--- src/rtl/reorder_out_sched_if.sv ---
// ---------------------------------------------------------------------------
// reorder_out_sched_if
// Bundle between the reorder output scheduler and its surroundings.
//   done_*      : frame-ready notification from the reorder FSM
//   rd_*        : read port toward the reorder store (data returns 1 cycle
//                 after rd_en_o)
//   out_*       : valid/ready symbol stream toward downstream, SOF/EOF tagged
//   bank_free_* : release pulse for a bank whose last symbol was accepted
//   overflow_o  : a frame-ready notification was dropped
//   busy_o      : scheduler has queued or in-flight work
// Modports: slave = the scheduler, master = the environment driving it.
// ---------------------------------------------------------------------------
interface reorder_out_sched_if #(
  parameter int W = 10
);
  logic         done_i;
  logic         done_bank_i;
  logic         done_use_rec_i;
  logic         rd_en_o;
  logic         rd_sel_o;
  logic         rd_use_rec_o;
  logic [9:0]   rd_addr_o;
  logic [W-1:0] rd_data_i;
  logic         out_vld_o;
  logic         out_rdy_i;
  logic [W-1:0] out_data_o;
  logic         out_sof_o;
  logic         out_eof_o;
  logic         bank_free_o;
  logic         bank_free_sel_o;
  logic         overflow_o;
  logic         busy_o;

  modport slave (
    input  done_i, done_bank_i, done_use_rec_i, rd_data_i, out_rdy_i,
    output rd_en_o, rd_sel_o, rd_use_rec_o, rd_addr_o,
           out_vld_o, out_data_o, out_sof_o, out_eof_o,
           bank_free_o, bank_free_sel_o, overflow_o, busy_o
  );

  modport master (
    output done_i, done_bank_i, done_use_rec_i, rd_data_i, out_rdy_i,
    input  rd_en_o, rd_sel_o, rd_use_rec_o, rd_addr_o,
           out_vld_o, out_data_o, out_sof_o, out_eof_o,
           bank_free_o, bank_free_sel_o, overflow_o, busy_o
  );
endinterface

--- src/rtl/reorder_out_sched.sv ---
// ---------------------------------------------------------------------------
// reorder_out_sched
// Output scheduler of the reorder stage. Frame-ready jobs {bank, use_rec}
// are queued (2 deep), each job is read in address order 0..N-1 from the
// reorder store, and the symbols are streamed downstream through a 2-entry
// skid buffer with SOF/EOF tags. The bank is released one cycle after its
// EOF symbol is accepted.
// Ports:
//   clk_i  : clock
//   rst_ni : asynchronous active-low reset
//   bus    : reorder_out_sched_if.slave (done/rd/out/bank_free/status)
// N must be at least 2 and at most 1024 (10-bit read address).
// ---------------------------------------------------------------------------
module reorder_out_sched #(
  parameter int W = 10,
  parameter int N = 544
) (
  input logic                 clk_i,
  input logic                 rst_ni,
  reorder_out_sched_if.slave  bus
);

  localparam int             AW        = 10;
  localparam logic [AW-1:0]  ADDR_LAST = AW'(N - 1);

  localparam logic [0:0] ST_IDLE = 1'b0;
  localparam logic [0:0] ST_READ = 1'b1;

  // Job queue
  logic [1:0] jq_bank;
  logic [1:0] jq_rec;
  logic       jq_wptr;
  logic       jq_rptr;
  logic [1:0] jq_cnt;
  logic       jq_nempty;
  logic       jq_full;
  logic       jq_push;
  logic       jq_pop;

  // Read sequencer
  logic [0:0]    state_q;
  logic          cur_bank_q;
  logic          cur_rec_q;
  logic [AW-1:0] addr_q;
  logic          job_vld;
  logic          eff_bank;
  logic          eff_rec;
  logic [AW-1:0] eff_addr;
  logic          eff_last;
  logic [2:0]    credit;
  logic          rd_issue;

  // Tags travelling with the read in flight
  logic rd_vld_q;
  logic tag_sof_q;
  logic tag_eof_q;
  logic tag_bank_q;

  // Output buffer
  logic [W-1:0] ob_data [2];
  logic [1:0]   ob_sof;
  logic [1:0]   ob_eof;
  logic [1:0]   ob_bank;
  logic         ob_wptr;
  logic         ob_rptr;
  logic [1:0]   ob_cnt;
  logic         ob_nempty;
  logic         ob_pop;

  logic overflow_q;
  logic bank_free_q;
  logic bank_free_sel_q;

  // NOTE: every signal gets a default at the top of always_comb so no path
  // leaves it unassigned, which would otherwise infer a latch.
  always_comb begin
    ob_nempty = (ob_cnt != 2'd0);
    ob_pop    = ob_nempty & bus.out_rdy_i;
    jq_nempty = (jq_cnt != 2'd0);
    jq_full   = (jq_cnt == 2'd2);

    // In IDLE the queue head is issued directly so address 0 goes out in the
    // same cycle the job is popped; in READ the latched job drives the port.
    job_vld  = jq_nempty;
    eff_bank = jq_bank[jq_rptr];
    eff_rec  = jq_rec[jq_rptr];
    eff_addr = '0;
    if (state_q == ST_READ) begin
      job_vld  = 1'b1;
      eff_bank = cur_bank_q;
      eff_rec  = cur_rec_q;
      eff_addr = addr_q;
    end
    eff_last = (eff_addr == ADDR_LAST);

    // A symbol leaving the buffer this cycle frees its slot for a read issued
    // now, which keeps one symbol per cycle flowing while never letting
    // buffered plus in-flight entries exceed two.
    credit   = 3'd2 + {2'b00, ob_pop} - {1'b0, ob_cnt} - {2'b00, rd_vld_q};
    rd_issue = job_vld & (credit != 3'd0);

    jq_pop  = jq_nempty & ((state_q == ST_IDLE) | (rd_issue & eff_last));
    jq_push = bus.done_i & (~jq_full | jq_pop);
  end

  // NOTE: sequential state uses non-blocking assignments so every register
  // samples the pre-edge value of the others, independent of statement order.
  always_ff @(posedge clk_i or negedge rst_ni) begin
    if (!rst_ni) begin
      jq_bank    <= '0;
      jq_rec     <= '0;
      jq_wptr    <= 1'b0;
      jq_rptr    <= 1'b0;
      jq_cnt     <= 2'd0;
      overflow_q <= 1'b0;
    end else begin
      if (jq_push) begin
        jq_bank[jq_wptr] <= bus.done_bank_i;
        jq_rec[jq_wptr]  <= bus.done_use_rec_i;
        jq_wptr          <= ~jq_wptr;
      end
      if (jq_pop) jq_rptr <= ~jq_rptr;
      jq_cnt     <= jq_cnt + {1'b0, jq_push} - {1'b0, jq_pop};
      overflow_q <= bus.done_i & jq_full & ~jq_pop;
    end
  end

  always_ff @(posedge clk_i or negedge rst_ni) begin
    if (!rst_ni) begin
      state_q    <= ST_IDLE;
      cur_bank_q <= 1'b0;
      cur_rec_q  <= 1'b0;
      addr_q     <= '0;
    end else begin
      case (state_q)
        ST_IDLE: begin
          if (jq_nempty) begin
            state_q    <= ST_READ;
            cur_bank_q <= jq_bank[jq_rptr];
            cur_rec_q  <= jq_rec[jq_rptr];
            addr_q     <= rd_issue ? AW'(1) : '0;
          end
        end
        default: begin
          if (rd_issue) begin
            if (eff_last) begin
              addr_q <= '0;
              if (jq_nempty) begin
                cur_bank_q <= jq_bank[jq_rptr];
                cur_rec_q  <= jq_rec[jq_rptr];
              end else begin
                state_q <= ST_IDLE;
              end
            end else begin
              addr_q <= addr_q + AW'(1);
            end
          end
        end
      endcase
    end
  end

  always_ff @(posedge clk_i or negedge rst_ni) begin
    if (!rst_ni) begin
      rd_vld_q   <= 1'b0;
      tag_sof_q  <= 1'b0;
      tag_eof_q  <= 1'b0;
      tag_bank_q <= 1'b0;
    end else begin
      rd_vld_q <= rd_issue;
      if (rd_issue) begin
        tag_sof_q  <= (eff_addr == '0);
        tag_eof_q  <= eff_last;
        tag_bank_q <= eff_bank;
      end
    end
  end

  // NOTE: the two buffer data slots are reset on purpose so out_data_o reads
  // 0 out of reset; a large storage array would be left unreset instead.
  always_ff @(posedge clk_i or negedge rst_ni) begin
    if (!rst_ni) begin
      for (int i = 0; i < 2; i++) ob_data[i] <= '0;
      ob_sof  <= '0;
      ob_eof  <= '0;
      ob_bank <= '0;
      ob_wptr <= 1'b0;
      ob_rptr <= 1'b0;
      ob_cnt  <= 2'd0;
    end else begin
      if (rd_vld_q) begin
        ob_data[ob_wptr] <= bus.rd_data_i;
        ob_sof[ob_wptr]  <= tag_sof_q;
        ob_eof[ob_wptr]  <= tag_eof_q;
        ob_bank[ob_wptr] <= tag_bank_q;
        ob_wptr          <= ~ob_wptr;
      end
      if (ob_pop) ob_rptr <= ~ob_rptr;
      ob_cnt <= ob_cnt + {1'b0, rd_vld_q} - {1'b0, ob_pop};
    end
  end

  always_ff @(posedge clk_i or negedge rst_ni) begin
    if (!rst_ni) begin
      bank_free_q     <= 1'b0;
      bank_free_sel_q <= 1'b0;
    end else begin
      bank_free_q <= ob_pop & ob_eof[ob_rptr];
      if (ob_pop & ob_eof[ob_rptr]) bank_free_sel_q <= ob_bank[ob_rptr];
    end
  end

  assign bus.rd_en_o         = rd_issue;
  assign bus.rd_sel_o        = eff_bank;
  assign bus.rd_use_rec_o    = eff_rec;
  assign bus.rd_addr_o       = eff_addr;
  assign bus.out_vld_o       = ob_nempty;
  assign bus.out_data_o      = ob_data[ob_rptr];
  assign bus.out_sof_o       = ob_nempty & ob_sof[ob_rptr];
  assign bus.out_eof_o       = ob_nempty & ob_eof[ob_rptr];
  assign bus.bank_free_o     = bank_free_q;
  assign bus.bank_free_sel_o = bank_free_sel_q;
  assign bus.overflow_o      = overflow_q;
  assign bus.busy_o          = jq_nempty | (state_q == ST_READ) | rd_vld_q | ob_nempty;

endmodule

--- src/flat_wrapper.sv ---
// flat-port wrapper written by rule: the top's interface ports become plain ports
module reorder_out_sched_flat 
#(
  parameter int W = 10,
  parameter int N = 544
)
  (clk_i, rst_ni, bus_done_i, bus_done_bank_i, bus_done_use_rec_i, bus_rd_data_i, bus_out_rdy_i, bus_rd_en_o, bus_rd_sel_o, bus_rd_use_rec_o, bus_rd_addr_o, bus_out_vld_o, bus_out_data_o, bus_out_sof_o, bus_out_eof_o, bus_bank_free_o, bus_bank_free_sel_o, bus_overflow_o, bus_busy_o);
  reorder_out_sched_if #(.W(W)) bus_i ();
  input logic clk_i;
  input logic rst_ni;
  input wire logic [$bits(bus_i.done_i)-1:0] bus_done_i;
  input wire logic [$bits(bus_i.done_bank_i)-1:0] bus_done_bank_i;
  input wire logic [$bits(bus_i.done_use_rec_i)-1:0] bus_done_use_rec_i;
  input wire logic [$bits(bus_i.rd_data_i)-1:0] bus_rd_data_i;
  input wire logic [$bits(bus_i.out_rdy_i)-1:0] bus_out_rdy_i;
  output wire logic [$bits(bus_i.rd_en_o)-1:0] bus_rd_en_o;
  output wire logic [$bits(bus_i.rd_sel_o)-1:0] bus_rd_sel_o;
  output wire logic [$bits(bus_i.rd_use_rec_o)-1:0] bus_rd_use_rec_o;
  output wire logic [$bits(bus_i.rd_addr_o)-1:0] bus_rd_addr_o;
  output wire logic [$bits(bus_i.out_vld_o)-1:0] bus_out_vld_o;
  output wire logic [$bits(bus_i.out_data_o)-1:0] bus_out_data_o;
  output wire logic [$bits(bus_i.out_sof_o)-1:0] bus_out_sof_o;
  output wire logic [$bits(bus_i.out_eof_o)-1:0] bus_out_eof_o;
  output wire logic [$bits(bus_i.bank_free_o)-1:0] bus_bank_free_o;
  output wire logic [$bits(bus_i.bank_free_sel_o)-1:0] bus_bank_free_sel_o;
  output wire logic [$bits(bus_i.overflow_o)-1:0] bus_overflow_o;
  output wire logic [$bits(bus_i.busy_o)-1:0] bus_busy_o;
  assign bus_i.done_i = bus_done_i;
  assign bus_i.done_bank_i = bus_done_bank_i;
  assign bus_i.done_use_rec_i = bus_done_use_rec_i;
  assign bus_i.rd_data_i = bus_rd_data_i;
  assign bus_i.out_rdy_i = bus_out_rdy_i;
  assign bus_rd_en_o = bus_i.rd_en_o;
  assign bus_rd_sel_o = bus_i.rd_sel_o;
  assign bus_rd_use_rec_o = bus_i.rd_use_rec_o;
  assign bus_rd_addr_o = bus_i.rd_addr_o;
  assign bus_out_vld_o = bus_i.out_vld_o;
  assign bus_out_data_o = bus_i.out_data_o;
  assign bus_out_sof_o = bus_i.out_sof_o;
  assign bus_out_eof_o = bus_i.out_eof_o;
  assign bus_bank_free_o = bus_i.bank_free_o;
  assign bus_bank_free_sel_o = bus_i.bank_free_sel_o;
  assign bus_overflow_o = bus_i.overflow_o;
  assign bus_busy_o = bus_i.busy_o;
  reorder_out_sched #(.W(W), .N(N)) u_core (.clk_i(clk_i), .rst_ni(rst_ni), .bus(bus_i));
endmodule
--- config.mk ---
export PLATFORM = asap7
export DESIGN_NAME = reorder_out_sched_flat
export DESIGN_NICKNAME = d
export VERILOG_FILES = /design/src/rtl/reorder_out_sched_if.sv /design/src/rtl/reorder_out_sched.sv /design/src/flat_wrapper.sv
export SDC_FILE = /design/constraint.sdc
export NUM_CORES = 1
export LEC_CHECK = 0
export BUFFER_PORTS_ARGS = -buffer_cell BUFx2_ASAP7_75t_R
export CORE_ASPECT_RATIO = 1.1
export CORE_MARGIN = 1.5
export CORE_UTILIZATION = 55
export CORNER = BC
export CTS_CLUSTER_DIAMETER = 15
export CTS_CLUSTER_SIZE = 8
export DETAILED_ROUTE_END_ITERATION = 8
export HOLD_SLACK_MARGIN = 3.0
export PLACE_DENSITY = 0.83
export SKIP_LAST_GASP = 1
export SYNTH_ARGS = -nofsm -noshare
export SYNTH_HDL_FRONTEND = slang
export SYNTH_SLANG_ARGS = --single-unit
--- constraint.sdc ---
# times in ps, capacitances in fF
create_clock -name clk_i -period 365 [get_ports clk_i]
set_input_delay 18.25 -clock clk_i [delete_from_list [all_inputs] [get_ports clk_i]]
set_output_delay 18.25 -clock clk_i [all_outputs]
set_load 1 [all_outputs]
==> summary.md <==
| Metric | Value |
|---|---|
| GRT Util Overall | 0.0673 |
| Post-synth cell types | 37 |
| Largest net degree at the start of global routing | 59 |
| Delay-heaviest family, CP | flip-flops |
| CTS sink count | 58 |
| Syn_area_per_cell | 0.145 µm² |
| Vias in the first global route | 2,869 |
| Max-capacitance violation count | 0 |
| Worst-Margin Slew | 200 ps |
| Critical path peak fanout | 6 |
| Placer congestion estimate | 0.521 |
| Final setup fails | 0 |
| Placeable Area | 78.3 µm² |
| WS Path Type | reg -> out |
| Required time of the critical path | 347 ps |
| FP Rows | 34 |
| Routed vias/inst | 5.98 |
| Io pins | 46 |
| Number of detailed-route iterations in the first pass | 2 |
| GRT M4 Usage | 0.0221 |
| Grt peak-use layer | M3 |
| Post-synthesis sequential area ratio | 0.494 |
| Yosys warns | 1 |
| Ant diodes | 0 |
| Critical path's slowest cell | DFFASRHQNx1 |
| Detailed Route Iter0 Violations | a little under 90 |
| M2 Resource Use GR | 0.136 |
| Worst setup SP type | register |
| Post-Route Utilization | 0.697 |
| Post-Route WL | 764 µm |
| Post-route ant nets | 0 |
| Post-synth top area share | 0.494 |
| Final cycle utilization of the critical path | 0.843 |
| Die width | about 12 µm |
| Worst setup slack after layout | 57.4 ps |
| Pre-CTS WS | 68.5 ps |
| Cts bufs inserted | 9 |
| Critical path arrival | around 290 ps |
| Seq cells post-synth | 58 |
| Layout fillers | between 400 and 500 |
| Max-slew violations | 0 |
| Unrepaired setup endpoints after global routing | false |
| Residual DRC count | 0 |
| Grt ovf | 0 |
| Die area | 144 µm² |
| CTS resizes | 0 |
| Buffers & Inverters on Critical Path | 3 |
| Die height | 12.4 µm |
| H-tree levels | 3 |
| Initial Utilization | 0.568 |
| Global routing usage on M3 | 0.145 |
| Worst hold path type | in -> async |
| Final TNS setup | 0 ps |
| Cell count after placement | 462 |
| Area occupied by multi-input gates | 19.4 µm² |
| Longest Clk Path Bufs | 2 |
| Number of port buffers | between 40 and 50 |
| Mapped cell area | 44.5 µm² |
| Worst-path cell chain | NAND2x1, NAND2x1, FAx1, INVx1, AO21x2, INVx2, BUFx2 |
| Post-route clock skew | between 4 and 5 ps |
| Clk root buf | BUFx2 |
| P per Cell Area | 25,100 nW/µm² |
| Clk slew on worst S/H paths | 23 ps |
| Start point of the critical path | u_core.ob_cnt[1] |
| Crit path top cell by count | NAND2x1 |
| Pleak | 26.6 nW |
| Worst skew pair latency | 45 ps |
| Status | finished, final reports clean |
| Synth area leader | DFFASRHQNx1 |
| Hold Fails Final Rpt | 0 |
| WL/cell | 1.52 µm |
| Top area cells in the synthesized netlist | DFFASRHQNx1 (49%), NOR2x1 (7.5%), AO21x1 (6.5%) |
| HPWL Detailed | 546 µm |
| Critical Path Max Stage Delay | 65 ps |
| RR Startpoint | u_core.ob_cnt[1] |
| VDD IR max | 6.24 mV |
| Synth-to-Final Area Change | 22.7% |
| CP Capture Type | output port |
| First-pass GRT wire length | 1280 µm |
| Nets | 448 |
| Power, Total | 1.37 mW |
| DR vias | 3,013 |
| Maximum clock rate | 3.25 GHz |
| Min cycle time layout | 308 ps |
| Register area | 22.0 µm² |
| Slew margin rel. | 0.375 |
| Cell count after synthesis | between 300 and 400 |
| CTS tree | done |
| Fin cells | ~500 |
| Share of cells above drive strength 1 | 0.333 |
## report_power, final
group	internal, mW	switching (mW)
clock	0.0922	0.0905
combinational	0.362	0.305
sequential	0.386	0.137
total	0.840	0.532
## layer usage
metal | share of wire | routed length [µm] | up-vias
M3 | 0.51 | 392 | 156
M2 | 0.37 | 280 | 1648
M7 | 0 | 0 | -
M1 | - | - | 1176
M6 | 0 | 0 | 0
M4 | 0.081 | 62 | 33
M5 | 0.038 | 29 | 0
## worst paths after layout
| kind | depth (start not counted) | to | slack (ps) |
|---|---|---|---|
| max | 7 | bus_rd_en_o | 57 |
| min | 1 | u_core.addr_q[7] | 5 |
| max reg2reg | 8 | u_core.addr_q[9] | 58 |
| min reg2reg | 1 | u_core.jq_bank[0] | 41 |
| max in group asynchronous | 1 | u_core.ob_wptr | 315 |
| min in group clk_i | 4 | u_core.jq_rec[1] | 6 |
## cells in the mapped netlist (all sizes together)
library cell and n:
NOR2 38, FA 1, OAI22 1, OA211 5
BUF 15, TIEHI 1, OR2 2, DFFASRHQN 58
AND3 12, AND4 6, AND2 8, OA21 22
OR3 5, XNOR2 2, AO211 1, OAI21 3
OR5 1, NAND3 1, XOR2 7, NAND2 32
AO21 34, INV 39, AOI21 5, OR4 5
AO31 2
## metrics by stage
stage	instance area, µm²	hold WS [ps]
CTS	54.4	4.18
floorplan	47.0	1.35
finish	54.6	4.88
detailed placement	51.0	34.5
global route	54.6	3.61
global placement	51.0	34.3
## registers in the layout, indices dropped and copies added (netlist names), 2 cells and up
name	flops
u_core.addr_q	10
u_core.jq_bank	2
u_core.jq_cnt	2
u_core.jq_rec	2
u_core.ob_bank	2
u_core.ob_cnt	2
u_core.ob_data	20
u_core.ob_eof	2
u_core.ob_sof	2
## layout make-up
type                            count  share of cell area
Clock buffer                       13              0.0259
Sequential cell                    58               0.403
Timing Repair Buffer               72              0.0964
Multi-Input combinational cell    193               0.356
Tap cell                           68              0.0363
Tie cell                           58              0.0465
Inverter                           39              0.0315
Clock inverter                      3             0.00427
## cells in the final DEF, fill, tap and decap left out, types with 6 or more instances in the layout
cell | netlist | final
NAND2x1 | 32 | 32
OA21x2 | 22 | 22
NOR2x1 | 38 | 38
DFFASRHQNx1 | 58 | 58
AND3x1 | 10 | 10
AND2x2 | 6 | 6
TIEHIx1 | 1 | 58
INVx1 | 38 | 38
AO21x1 | 33 | 33
BUFx2 | 12 | 80
## cell families after synthesis
logic type | share of synthesized area
AO/OA/AOI/OAI | 0.171
XOR/XNOR | 0.0334
adder cells (fa/ha/maj) | 0.00459
buffers and inverters | 0.0675
flip-flops | 0.494
other | 0.000983
AND/OR/NAND/NOR | 0.228
## timing repair
item / CTS / global route
hold endpoints to repair: 25 / 2
hold buffers: 24 / 2
setup buffers: 0 / 0
(Power assumes the default switching activity.)
